==> config.mk <==
export PLATFORM = asap7
export DESIGN_NAME = mem_responder
export DESIGN_NICKNAME = d
export VERILOG_FILES = /design/src/rtl/mem_responder.sv
export SDC_FILE = /design/constraint.sdc
export NUM_CORES = 1
export LEC_CHECK = 0
export BUFFER_PORTS_ARGS = -buffer_cell BUFx2_ASAP7_75t_R
export CAP_MARGIN = 20
export CORE_ASPECT_RATIO = 0.9
export CORE_MARGIN = 1.5
export CORE_UTILIZATION = 31
export CORNER = TC
export CTS_BUF_LIST = BUFx16f_ASAP7_75t_R
export DETAILED_ROUTE_END_ITERATION = 10
export PLACE_DENSITY_LB_ADDON = 0.15
export SLEW_MARGIN = 20
export SYNTH_ARGS = -nofsm -noshare
export SYNTH_HDL_FRONTEND = slang
export SYNTH_SLANG_ARGS = --single-unit
==> constraint.sdc <==
# times in ps, capacitances in fF
create_clock -name clk -period 320 [get_ports clk]
set_input_delay 32 -clock clk [delete_from_list [all_inputs] [get_ports clk]]
set_output_delay 32 -clock clk [all_outputs]
set_load 1 [all_outputs]
==> src/rtl/mem_responder.sv <==
// Command-driven memory responder: single-word write/read and multi-word clear
// against a handshaked RAM port, with a per-access ack timeout.
module mem_responder #(
  parameter int unsigned CLEAR_WORDS = 256,
  parameter int unsigned TIMEOUT     = 255
) (
  input  logic        clk,
  input  logic        reset,
  input  logic        ioDone,
  input  logic [1:0]  modeOutput,
  input  logic [24:0] memoryAddress,
  input  logic [15:0] ioDataOut,
  output logic        memDone,
  output logic [15:0] memOut,
  output logic        memErr,
  output logic [24:0] ramAddr,
  output logic [15:0] ramWrData,
  output logic        ramWe,
  output logic        ramRe,
  input  logic        ramAck,
  input  logic [15:0] ramRdData
);

  typedef enum logic [2:0] {IDLE, WRITE, READ, CLEAR, DONE} state_t;

  localparam logic [15:0] LAST_WORD = 16'(CLEAR_WORDS - 1);
  localparam logic [15:0] LAST_WAIT = 16'(TIMEOUT - 1);

  state_t      state;
  logic [15:0] waitCnt;
  logic [15:0] wordCnt;
  logic        timedOut;

  // The edge that would bring waitCnt up to TIMEOUT is the abort edge, so a
  // request stays up for exactly TIMEOUT cycles when no ack arrives.
  always_comb begin
    timedOut = (waitCnt == LAST_WAIT);
  end

  always_ff @(posedge clk) begin
    if (reset) begin
      state     <= IDLE;
      memDone   <= 1'b1;
      memErr    <= 1'b0;
      memOut    <= '0;
      ramAddr   <= '0;
      ramWrData <= '0;
      ramWe     <= 1'b0;
      ramRe     <= 1'b0;
      waitCnt   <= '0;
      wordCnt   <= '0;
    end else begin
      case (state)
        IDLE: begin
          if (ioDone && modeOutput != 2'b00) begin
            ramAddr <= memoryAddress;
            memErr  <= 1'b0;
            memDone <= 1'b0;
            waitCnt <= '0;
            wordCnt <= '0;
            case (modeOutput)
              2'b01: begin
                state     <= CLEAR;
                ramWe     <= 1'b1;
                ramWrData <= '0;
              end
              2'b10: begin
                state     <= WRITE;
                ramWe     <= 1'b1;
                ramWrData <= ioDataOut;
              end
              default: begin
                state     <= READ;
                ramRe     <= 1'b1;
                ramWrData <= ioDataOut;
              end
            endcase
          end
        end

        WRITE: begin
          if (ramAck) begin
            ramWe <= 1'b0;
            state <= DONE;
          end else if (timedOut) begin
            ramWe  <= 1'b0;
            memErr <= 1'b1;
            state  <= DONE;
          end else begin
            waitCnt <= waitCnt + 16'd1;
          end
        end

        READ: begin
          if (ramAck) begin
            ramRe  <= 1'b0;
            memOut <= ramRdData;
            state  <= DONE;
          end else if (timedOut) begin
            ramRe  <= 1'b0;
            memErr <= 1'b1;
            state  <= DONE;
          end else begin
            waitCnt <= waitCnt + 16'd1;
          end
        end

        CLEAR: begin
          if (ramAck) begin
            waitCnt <= '0;
            if (wordCnt == LAST_WORD) begin
              ramWe <= 1'b0;
              state <= DONE;
            end else begin
              // ramWe stays high; next word is requested in the following cycle
              ramAddr <= ramAddr + 25'd1;
              wordCnt <= wordCnt + 16'd1;
            end
          end else if (timedOut) begin
            ramWe  <= 1'b0;
            memErr <= 1'b1;
            state  <= DONE;
          end else begin
            waitCnt <= waitCnt + 16'd1;
          end
        end

        DONE: begin
          memDone <= 1'b1;
          state   <= IDLE;
        end

        default: state <= IDLE;
      endcase
    end
  end

endmodule

# Word-level counts from Yosys, hierarchy flattened

Cells that the tools add are included.
Widths: inputs -> output; s select.

Muxes and demuxes: 37
Reduce and logical (&&, ||, !) cells: 21
$add $sub $neg: 3
Equal/unequal tests: 18

Operators by type and width:

| operator              | count |
|---|---|
| $mux 16               | 7 |
| $mux 25               | 3 |
| $pmux 25 s2           | 1 |
| $pmux 16 s3           | 1 |
| $add 16x1->16 const B | 2 |
| $eq 16x8->1 const B   | 2 |
| $pmux 16 s2           | 1 |
| $add 25x1->25 const B | 1 |
| $reduce_and 4->1      | 4 |
| $mux 3                | 5 |
| $ne 2x2->1 const B    | 7 |
| $mux 1                | 13 |
| $reduce_bool 2->1     | 5 |
| $pmux 3 s3            | 1 |
| $reduce_and 2->1      | 4 |
| $eq 3x2->1 const B    | 2 |
| $ne 3x3->1 const B    | 2 |
| $pmux 1 s2            | 3 |
| $reduce_bool 3->1     | 2 |
| $pmux 2 s2            | 1 |
| $reduce_or 2->1       | 2 |
| $eq 3x1->1 const B    | 1 |
| $eq 3x3->1 const B    | 1 |
| $logic_not 3->1       | 1 |
| other kinds (7)       | 7 |

Register bits after elaboration: 96
Input port bits: 63
Word-level logic and storage cells: 89
Output and inout port bits: 61

# Depth between registers and ports, before layout

Gate-level depths: netlist (run 1).

Depth after elaboration: 5
Gate-level depth with buffers: 8
Mapped depth without buffers: 6

# Worst setup path after synthesis (run 1)

Ideal clock, no wire load.

Path type: register -> register
From: register ramAddr[2]
To: register ramAddr[18]
Path slack: -20.4 ps
Stages on the path, launching flop included: 8
Arrival time: 322.6 ps
Library setup time: 17.9 ps
Path buffers: 1
Period minus slack after synthesis: 340.4 ps
Cell sequence: DFFHQNx1 > OR4x2 > OR4x2 > OR4x1 > BUFx6f > OR4x1 > AOI21x1 > OA21x2

Longest elaborated chain between the ends: 4

RTL lines:

| what                   | RTL line | source |
|---|---|---|
| from (decl)            | 16       | `output logic [24:0] ramAddr,` |
| from (signal assigned) | 56       | `ramAddr <= memoryAddress;` |
| from (signal assigned) | 116      | `ramAddr <= ramAddr + 25'd1;` |
| $add 25x1->25          | 116      |  |
| $mux 25                | 111      | `if (wordCnt == LAST_WORD) begin` |
| $mux 25                | 109      | `if (ramAck) begin` |
| $pmux 25 s2            | 53       | `case (state)` |

No other way between the ends. The select of a mux whose other input is x is not followed.
A chain may end at the register's enable or synchronous reset.

# Worst setup path after layout (run 1)

From: register ramAddr[3]
To: register ramAddr[24]

Same word-level chain as after synthesis.

==> results of run 1 <==
[flip-flops by register name, indices dropped and copies added (netlist names)]
name / flops
ramWe: 1
waitCnt: 16
ramWrData: 16
memDone: 1
ramRe: 1
ramAddr: 25
memOut: 16
wordCnt: 16
memErr: 1
state: 3
[through the flow]
| stage | power [uW] | hold WS [ps] |
|---|---|---|
| global route | 1290 | 12.5 |
| global placement | 892 | 60.1 |
| finish | 1250 | 12.4 |
| floorplan | 767 | 45.7 |
| detailed placement | 894 | 59.8 |
| CTS | 1250 | 10.5 |
[kinds of logic after synthesis]
group                  Yosys count
XOR/XNOR                         8
flip-flops                      96
buffers and inverters          124
AO/OA/AOI/OAI                  168
AND/OR/NAND/NOR                216
[worst min path at each step]
stage,from,end,cells past startpoint
2_1_floorplan,memoryAddress[20],ramAddr[20]$_SDFFE_PP0P_,2
3_3_place_gp,ramWe$_SDFFE_PP0P_,ramWe$_SDFFE_PP0P_,1
3_5_place_dp,ramWe$_SDFFE_PP0P_,ramWe$_SDFFE_PP0P_,1
4_1_cts,memoryAddress[20],ramAddr[20]$_SDFFE_PP0P_,3
5_1_grt,ramRdData[2],memOut[2]$_SDFFE_PP0P_,2
6_report,memoryAddress[20],ramAddr[20]$_SDFFE_PP0P_,3
[final cells by class]
type	instances	area [um2]	share of cell area
clock buffers	9	2.89	0.0315
clock inverters	7	0.787	0.00858
inverters	86	3.78	0.0411
multi-input cells	392	38.9	0.424
flip-flops and latches	96	28.0	0.305
well taps	106	3.09	0.0337
repair buffers	179	14.3	0.156
[critical path, stage by stage, from the launching register on]
cell and delay [ps]:
DFFHQNx1 52, OR4x2 49, OR4x2 44, OR4x1 42, BUFx6f 25, OR4x1 44, AO21x1 23, AO32x1 31
[timing repair]
item | 4_1_cts | 5_1_grt
setup endpoints to repair | 0 | 2
gates resized for setup | 0 | 1
setup buffers | 0 | 5
[power by group through the flow]
stage	Clock, uW	Combinational [uW]	Sequential, uW
2_1_floorplan	0	281	487
3_3_place_gp	0	406	486
3_5_place_dp	0	407	487
4_1_cts	361	408	477
5_1_grt	370	438	480
6_report	354	414	477
[cells in the final DEF, fill, tap and decap left out, drive strengths merged, types with 19 or more instances in the layout]
cell type / Yosys / final
AO21: 61 / 61
OR3: 29 / 29
NAND2: 43 / 43
OR4: 19 / 19
AND3: 37 / 37
OA21: 22 / 22
AND2: 34 / 34
INV: 86 / 92
DFFHQN: 96 / 96
OA211: 24 / 24
BUF: 38 / 188
[routing by layer]
metal	up-vias	GRT usage
M7	-	0
M6	0	0
M5	0	0.0164
M4	64	0.0264
M3	328	0.116
M2	3133	0.144
M1	2404	-
==> results.md, run 1 <==
* Pre-CTS WS at 1.98 ps
* DP HPWL at 1290 um
* Syn_nets at 675
* Clock buffer count from CTS at 9
* Core ar. at 232 um2
* Critical-path maximum fanout at 12
* Simple-gate share of the synthesized area at 0.268
* TritonCTS clock tree: built
* Net switching power at 393 uW
* Final Instance Count excl. Fillers at 875
* Area Growth Syn to Fin at 24.9%
* Net Sw Frac at 0.316
* Post-route ant nets at 0
* YS warnings at 1
* Fraction of registers with async set/reset at 0
* Worst Setup EP: ramAddr[24]$_SDFFE_PP0P_
* Die X at 19.2 um
* Final period utilization at 0.999
* Vias at 5,929
* Gpl congestion at 0.546
* Unrepaired setup endpoints after global routing: yes
* TritonRoute pass-1 iters at 4
* Die area at 339 um2
* FP Rows at 53
* Yosys top cell area share at 0.381
* Combinational group share of total power at 0.332
* Final min period at 320 ps
* Final setup viols at 0
* Power density over the cells at 13,600 nW/um2
* RR Endpoint: ramAddr[24]$_SDFFE_PP0P_
* Clock sinks at 96
* Worst EP arrival at 361 ps
* Vias/cell at 6.78
* XOR/XNOR Fraction of Synth Area at 0.0175
* CTS max path bufs at 2
* R2R Setup Slk at 0.4 ps
* Slew Limit Fails at 0
* PortBufs at 123
* Max-cap violations at 0
* Area leader, netlist: DFFHQNx1
* Post-synth cell types at 30
* Crit path launch: ramAddr[3]$_SDFFE_PP0P_
* Leak pwr at 0.0894 uW
* Slew HR at 0.604
* Clk slew on worst S/H paths at 14 ps
* Post-synthesis sequential element count at 96
* Max Used Layer: M5
* Kind of critical path: flop to flop
* Post-Route Setup TNS at 0 ps
* Fmax at 3130 MHz
* Int Power at 852 uW
* GRT overflow at 0
* Worst-margin pin slew at 127 ps
* Htree depth at 3
* R2R cell count at 7
* Largest net degree at the start of global routing at 38
* Root buf cell: BUFx16f
* Clock share of power at 0.285
* Ranking of synthesized cells by area: DFFHQNx1 (38%), AO21x1 (7.3%), INVx1 (5.1%)
* Fin. Hold Viols at 0
* First-pass GRT wire length at 2730 um
* Area after DPL at 87.6 um2
* GRT Total Usage at 0.0618
* Setup Skew at 3.94 ps
* Final Util at 0.396
* Ratio of cells with drive above 1 in the final layout at 0.395
* Setup ws final at 0.397 ps
* Post-synthesis area per instance at 0.120 um2
* Count leader, synth: DFFHQNx1
* Mapped Area at 73.5 um2
* Fill count at 1,211
* Remaining DRCs at 0
* Ports at 124
* Synth Instances at 612
* Vias in the first global route at 5,588
* M3 wire length at 786 um
* Dpl cells at 854
* Layout Cell Area excl Fill at 91.8 um2
* Worst min-delay path class: input pin to flop
* Sequential-to-total area share from yosys stat at 0.381
* Later-pin clock latency in the skew report at 50 ps
* Initial Util at 0.317
* Layout Nets at 827
* Synth cell count leaders: DFFHQNx1 (96), INVx1 (86), AO21x1 (61), NAND2x1 (43)
* M4 wire len at 159 um
* Routed M2 length at 750 um
* Main combinational cell family by area after synthesis: simple AND/OR/NAND/NOR gates
* Outcome: finished, final reports clean
* Ant diodes at 0
* Compound-Gate Fraction of Synth Area at 0.243
* DRC marker count from the first detailed-route iteration at 117
* Register share of total power at 0.383
* CTS Hold Bufs at 0
* Die H at 17.6 um
* Crit end category: flop
* Routed WL at 1750 um
* Adder-cell share of the synthesized area at 0
* Per-cell routed wire length at 2.00 um
* Worst r2r src: ramAddr[3]$_SDFFE_PP0P_
* Crit path launch type: flop
* Maximum VDD drop at 5.71 mV
* CP required at 362 ps
* Ys flop type: DFFHQNx1
(Power assumes the default switching activity.)
==> run 2, diff against run 1 <==
--- a/config.mk
+++ b/config.mk
@@ -14,6 +14,7 @@
 export CTS_BUF_LIST = BUFx16f_ASAP7_75t_R
 export DETAILED_ROUTE_END_ITERATION = 10
 export PLACE_DENSITY_LB_ADDON = 0.15
+export REMOVE_ABC_BUFFERS = 1
 export SLEW_MARGIN = 20
 export SYNTH_ARGS = -nofsm -noshare
 export SYNTH_HDL_FRONTEND = slang
==> run 2 against run 1 <==
  * The run now ends with negative setup slack unresolved
  * Total power increased by 3.0%
  * Sequential share of layout area decreased by 0.24 points
  * Clock power increased by 10%
  * Fmax decreased by 0.64%
  * Sequential power about the same
  * First-iteration DRC count increased by 34%
  * Utilization increased by 0.29 points
==> results.md, run 2 (synthesized netlist as in run 1, its figures left out) <==
* Violated checks: negative setup slack
* Vias in the first global route at 5,617 (was 5,588)
* Final Instance Count excl. Fillers at 873 (was 875)
* Worst EP arrival at 359 ps (was 361 ps)
* Clock buffer count from CTS at 9 (unchanged)
* Buf/Inv on CP at 1 (unchanged)
* Die H at 17.6 um (unchanged)
* Worst-margin pin slew at 107 ps (was 127 ps)
* Power density over the cells at 13,900 nW/um2 (was 13,600 nW/um2)
* Final period utilization at 1.01 (was 0.999)
* Max FFs per register at 25 (unchanged)
* CP Cell Sequence: OR4x2 -> OR4x2 -> OR4x1 -> BUFx6f -> OR4x1 -> AOI21x1 -> OA21x2 (was OR4x2 -> OR4x2 -> OR4x1 -> BUFx6f -> OR4x1 -> AO21x1 -> AO32x1)
* CTS max path bufs at 2 (unchanged)
* Layout Nets at 825 (was 827)
* Remaining DRCs at 0 (unchanged)
* TritonRoute pass-1 iters at 4 (unchanged)
* Final min period at 322 ps (was 320 ps)
* Hold path cells at 3 (unchanged)
* Htree depth at 3 (unchanged)
* FP Rows at 53 (unchanged)
* Most flop-heavy register: ramAddr (unchanged)
* Fill count at 1,158 (was 1,211)
* Outcome: finished with violations (was finished, final reports clean)
* DP HPWL at 1310 um (was 1290 um)
* Core ar. at 232 um2 (unchanged)
* Die area at 339 um2 (unchanged)
* TritonCTS clock tree: built (unchanged)
* Multi-input gate area at 38.9 um2 (unchanged)
* Slew HR at 0.664 (was 0.604)
* Leak pwr at 0.0902 uW (was 0.0894 uW)
* Unrepaired setup endpoints after global routing: yes (unchanged)
* GRT overflow at 0 (unchanged)
* RR Endpoint: ramAddr[18]$_SDFFE_PP0P_ (was ramAddr[24]$_SDFFE_PP0P_)
* Post-Route Setup TNS at -4.65 ps (was 0 ps)
* Ratio of cells with drive above 1 in the final layout at 0.392 (was 0.395)
* Register area at 28.0 um2 (about the same)
* Hold Slack at 11.2 ps (was 12.4 ps)
* Crit path launch type: flop (unchanged)
* GRT Total Usage at 0.0623 (was 0.0618)
* R2R cell count at 7 (unchanged)
* Critical-path maximum fanout at 10 (was 12)
* Final Util at 0.399 (was 0.396)
* CP required at 357 ps (was 362 ps)
* Fin. Hold Viols at 0 (unchanged)
* Initial Util at 0.317 (unchanged)
* R2R Setup Slk at -2 ps (was 0.4 ps)
* Gpl congestion at 0.535 (was 0.546)
* Clk slew on worst S/H paths at 14 ps (about the same)
* Area Growth Syn to Fin at 25.8% (was 24.9%)
* Later-pin clock latency in the skew report at 49 ps (was 50 ps)
* Die X at 19.2 um (unchanged)
* First-pass GRT wire length at 2770 um (was 2730 um)
* Worst min-delay path class: input pin to flop (unchanged)
* Root buf cell: BUFx16f (unchanged)
* Per-cell routed wire length at 2.02 um (was 2.00 um)
* Slowest-stage cell, CP: OR4x2 (was DFFHQNx1)
* Top Family by Delay on Critical Path: simple AND/OR/NAND/NOR gates (unchanged)
* Hold Crit Start: memoryAddress[20] (unchanged)
* Slew Limit Fails at 0 (unchanged)
* Fmax at 3110 MHz (was 3130 MHz)
* Max-cap violations at 0 (unchanged)
* Ant diodes at 0 (unchanged)
* Crit end category: flop (unchanged)
* Dpl cells at 855 (was 854)
* Commonest non-fill, non-tap cell in the layout: BUFx2 (unchanged)
* Commonest non-fill, non-tap cells in the layout: BUFx2 (123), DFFHQNx1 (96), INVx1 (85) (was BUFx2 (123), DFFHQNx1 (95), INVx1 (85))
* Worst r2r src: ramAddr[0]$_SDFFE_PP0P_ (was ramAddr[3]$_SDFFE_PP0P_)
* Routed WL at 1770 um (was 1750 um)
* Post-route ant nets at 0 (unchanged)
* Vias at 5,949 (was 5,929)
* DRC marker count from the first detailed-route iteration at 157 (was 117)
* PortBufs at 123 (unchanged)
* Maximum VDD drop at 5.33 mV (was 5.71 mV)
* CTS Hold Bufs at 0 (unchanged)
* Setup Skew at 4.50 ps (was 3.94 ps)
* Ports at 124 (unchanged)
* Kind of critical path: flop to flop (unchanged)
* Vias/cell at 6.81 (was 6.78)
* Clock sinks at 96 (unchanged)
* Largest net degree at the start of global routing at 33 (was 38)
* Min-Delay Endpoint: ramAddr[20]$_SDFFE_PP0P_ (unchanged)
* Setup ws final at -1.67 ps (was 0.397 ps)
* Final setup viols at 4 (was 0)
* Largest stage delay, worst path at 56 ps (was 52 ps)
run 2: repair_timing:
action	4_1_cts	5_1_grt
pin swaps	1	6
setup buffers	0	2
endpoints found under the setup margin	4	7
resized for setup	0	0
run 2: area by class of cell:
cell class	instances	area share
Multi-Input combinational cell	392	0.421
Sequential cell	96	0.303
Timing Repair Buffer	177	0.156
Inverter	86	0.0408
Clock buffer	10	0.0347
Tap cell	106	0.0334
Clock inverter	6	0.0118
run 2: stage by stage:
stage	instance area (um2)	worst slack (ps)	total power [uW]
finish	92.5	-1.67	1280
detailed placement	88.0	-7.85	906
floorplan	70.7	-61.3	752
global route	92.5	-8.52	1330
CTS	92.3	-4.83	1290
global placement	88.0	-8.32	905
run 2: worst reg2reg max path, stage by stage, from the launching register on:
cell,delay (ps)
DFFHQNx1,52
OR4x2,56
OR4x2,48
OR4x1,49
BUFx6f,27
OR4x1,42
AOI21x1,13
OA21x2,23
run 2: how the worst max path moves through the flow:
stage                                  startpoint  slack [ps]                        to  cells past startpoint
after CTS                 ramAddr[3]$_SDFFE_PP0P_          -5  ramAddr[21]$_SDFFE_PP0P_                      7
after floorplan             state[0]$_SDFFE_PP0P_         -61  ramAddr[11]$_SDFFE_PP0P_                      6
final                     ramAddr[0]$_SDFFE_PP0P_          -2  ramAddr[18]$_SDFFE_PP0P_                      7
after global placement    ramAddr[3]$_SDFFE_PP0P_          -8  ramAddr[22]$_SDFFE_PP0P_                      7
after global routing      ramAddr[2]$_SDFFE_PP0P_          -9  ramAddr[18]$_SDFFE_PP0P_                      7
after detailed placement  ramAddr[3]$_SDFFE_PP0P_          -8  ramAddr[18]$_SDFFE_PP0P_                      7
run 2: metal layers:
| layer | up-vias | wire length, um | GRT usage |
|---|---|---|---|
| M5 | 0 | 59 | 0.0190 |
| M2 | 3200 | 783 | 0.151 |
| M6 | 0 | 0 | 0 |
| M7 | - | 0 | 0 |
| M4 | 75 | 126 | 0.0183 |
| M1 | 2400 | - | - |
| M3 | 274 | 795 | 0.116 |
run 2: power by group:
| group | internal (uW) | total [uW] | switching, uW | leakage [uW] |
|---|---|---|---|---|
| sequential | 441 | 477 | 35.5 | 0.0213 |
| combinational | 210 | 416 | 206 | 0.0630 |
| clock | 228 | 390 | 163 | 0.00597 |
| total | 879 | 1280 | 404 | 0.0902 |
==> run 3, diff against run 2 <==
==> constraint.sdc (replaced) <==
# times in ps, capacitances in fF
create_clock -name clk -period 320 [get_ports clk]
set_input_delay 16 -clock clk [delete_from_list [all_inputs] [get_ports clk]]
set_output_delay 16 -clock clk [all_outputs]
set_load 1 [all_outputs]
==> run 3 against run 2 <==
  * The flow now finishes without violations
  * Clock power shrank 2%
  * Sequential share of layout area barely moved
  * Clock-buffer cell count unchanged
  * Routed wire length shrank 0.68%
  * Largest power group unchanged
==> results.md, run 3 (synthesized netlist as in run 1, its figures left out) <==
* R2R cell count at 7 (unchanged)
* Initial Util at 0.317 (unchanged)
* Later-pin clock latency in the skew report at 49 ps (about the same)
* Fmax at 3200 MHz (was 3110 MHz)
* RR Endpoint: ramAddr[18]$_SDFFE_PP0P_ (unchanged)
* Leak pwr at 0.0899 uW (was 0.0902 uW)
* Fin. Hold Viols at 0 (unchanged)
* PortBufs at 123 (unchanged)
* Vias at 5,973 (was 5,949)
* Htree depth at 3 (unchanged)
* Die X at 19.2 um (unchanged)
* Slew HR at 0.668 (was 0.664)
* Outcome: finished, final reports clean (was finished with violations)
* Final period utilization at 0.978 (was 1.01)
* Vias in the first global route at 5,731 (was 5,617)
* Slew Limit Fails at 0 (unchanged)
* Final min period at 313 ps (was 322 ps)
* Area after DPL at 87.4 um2 (was 88.0 um2)
* DP HPWL at 1300 um (was 1310 um)
* Fill count at 1,187 (was 1,158)
* Routed WL at 1750 um (was 1770 um)
* Ratio of cells with drive above 1 in the final layout at 0.404 (was 0.392)
* Largest net degree at the start of global routing at 36 (was 33)
* Crit path launch type: flop (unchanged)
* Hold path cells at 4 (was 3)
* Clock sinks at 96 (unchanged)
* Ports at 124 (unchanged)
* Vias/cell at 6.74 (was 6.81)
* Kind of critical path: flop to flop (unchanged)
* TritonRoute pass-1 iters at 4 (unchanged)
* CP required at 357 ps (about the same)
* DRC marker count from the first detailed-route iteration at 147 (was 157)
* GRT Total Usage at 0.0618 (was 0.0623)
* Max FFs per register at 25 (unchanged)
* Worst EP arrival at 350 ps (was 359 ps)
* Crit end category: flop (unchanged)
* Worst min-delay path class: input pin to flop (unchanged)
* Per-cell routed wire length at 1.98 um (was 2.02 um)
* Maximum VDD drop at 6.07 mV (was 5.33 mV)
* Hold Crit Start: memoryAddress[24] (was memoryAddress[20])
* Remaining DRCs at 0 (unchanged)
* GRT overflow at 0 (unchanged)
* Power density over the cells at 13,700 nW/um2 (was 13,900 nW/um2)
* Unrepaired setup endpoints after global routing: no (was yes)
* Setup ws final at 7.19 ps (was -1.67 ps)
* Layout Nets at 838 (was 825)
* Worst r2r src: ramAddr[0]$_SDFFE_PP0P_ (unchanged)
* Max-cap violations at 0 (unchanged)
* Ant diodes at 0 (unchanged)
* Core ar. at 232 um2 (unchanged)
* Layout Cell Area excl Fill at 92.6 um2 (was 92.5 um2)
* Min-Delay Endpoint: ramAddr[24]$_SDFFE_PP0P_ (was ramAddr[20]$_SDFFE_PP0P_)
* Clk slew on worst S/H paths at 14 ps (about the same)
* Clock buffer count from CTS at 9 (unchanged)
* Gpl congestion at 0.548 (was 0.535)
* Die H at 17.6 um (unchanged)
* TritonCTS clock tree: built (unchanged)
* Final setup viols at 0 (was 4)
* Critical-path maximum fanout at 10 (unchanged)
* R2R Setup Slk at 7 ps (was -2 ps)
* Area Growth Syn to Fin at 26.0% (was 25.8%)
* CTS max path bufs at 2 (unchanged)
* First-pass GRT wire length at 2760 um (was 2770 um)
* Die area at 339 um2 (unchanged)
* Worst-margin pin slew at 106 ps (was 107 ps)
* Setup Skew at 4.32 ps (was 4.50 ps)
* Commonest non-fill, non-tap cell in the layout: BUFx2 (unchanged)
* FP Rows at 53 (unchanged)
* Post-route ant nets at 0 (unchanged)
* Commonest non-fill, non-tap cells in the layout: BUFx2 (140), DFFHQNx1 (95), INVx1 (85) (was BUFx2 (123), DFFHQNx1 (96), INVx1 (85))
* Root buf cell: BUFx16f (unchanged)
* Pre-CTS WS at -9.61 ps (was -7.85 ps)
* Most flop-heavy register: ramAddr (unchanged)
## run 3: power by group
part	switching [uW]	internal (uW)
Sequential	36.4	442
Combinational	204	206
Clock	158	226
Total	398	873
## run 3: final cells by class
type                    count  area, um2  area share
clock buffers              10       3.21      0.0346
clock inverters             6      0.598     0.00645
inverters                  86       3.78      0.0408
flip-flops and latches     96       28.0       0.302
multi-input cells         392       39.0       0.421
well taps                 106       3.09      0.0334
repair buffers            190       15.0       0.162
## run 3: worst max-delay path: stages, from the launching register on
cell	delay, ps
DFFHQNx1	53
OR4x2	50
OR4x2	45
OR4x1	47
BUFx6f	27
OR4x1	41
AOI21x1	13
OA21x2	24
## run 3: worst max path at each step
stage | depth (start not counted) | end | slack, ps | startpoint
CTS | 7 | ramWrData[14]$_SDFFE_PP0P_ | 5 | state[0]$_SDFFE_PP0P_
finish | 7 | ramAddr[18]$_SDFFE_PP0P_ | 7 | ramAddr[0]$_SDFFE_PP0P_
detailed placement | 7 | ramAddr[18]$_SDFFE_PP0P_ | -10 | ramAddr[3]$_SDFFE_PP0P_
floorplan | 6 | ramAddr[11]$_SDFFE_PP0P_ | -61 | state[0]$_SDFFE_PP0P_
global placement | 7 | ramAddr[18]$_SDFFE_PP0P_ | -9 | ramAddr[3]$_SDFFE_PP0P_
global route | 7 | ramAddr[18]$_SDFFE_PP0P_ | 0.01 | ramAddr[3]$_SDFFE_PP0P_
## run 3: metal layers
metal,track usage,routed length [um],vias up
M1,-,-,2426
M2,0.146,763,3172
M5,0.0197,64,2
M3,0.117,796,285
M4,0.0181,125,86
M6,0.000368,1,2
M7,0.00102,3,-
## run 3: repair_timing
item | in CTS | in global routing
endpoints found under the hold margin | 17 | 0
setup endpoints to repair | 4 | 21
setup buffers | 1 | 0
hold buffers | 17 | 0
pin swaps | 1 | 1
resized for setup | 0 | 2
## run 3: through the flow
stage / util / power [uW] / cells / hold WS [ps] / TNS, ps
floorplan: - / 752 / 574 / 10.7 / -1434
global placement: 0.377 / 894 / 852 / 48.6 / -24.8
detailed placement: 0.377 / 896 / 852 / 50.7 / -27.7
CTS: 0.399 / 1280 / 886 / 2.06 / 0
global route: 0.400 / 1320 / 886 / 1.97 / 0
finish: 0.400 / 1270 / 886 / 3.16 / 0
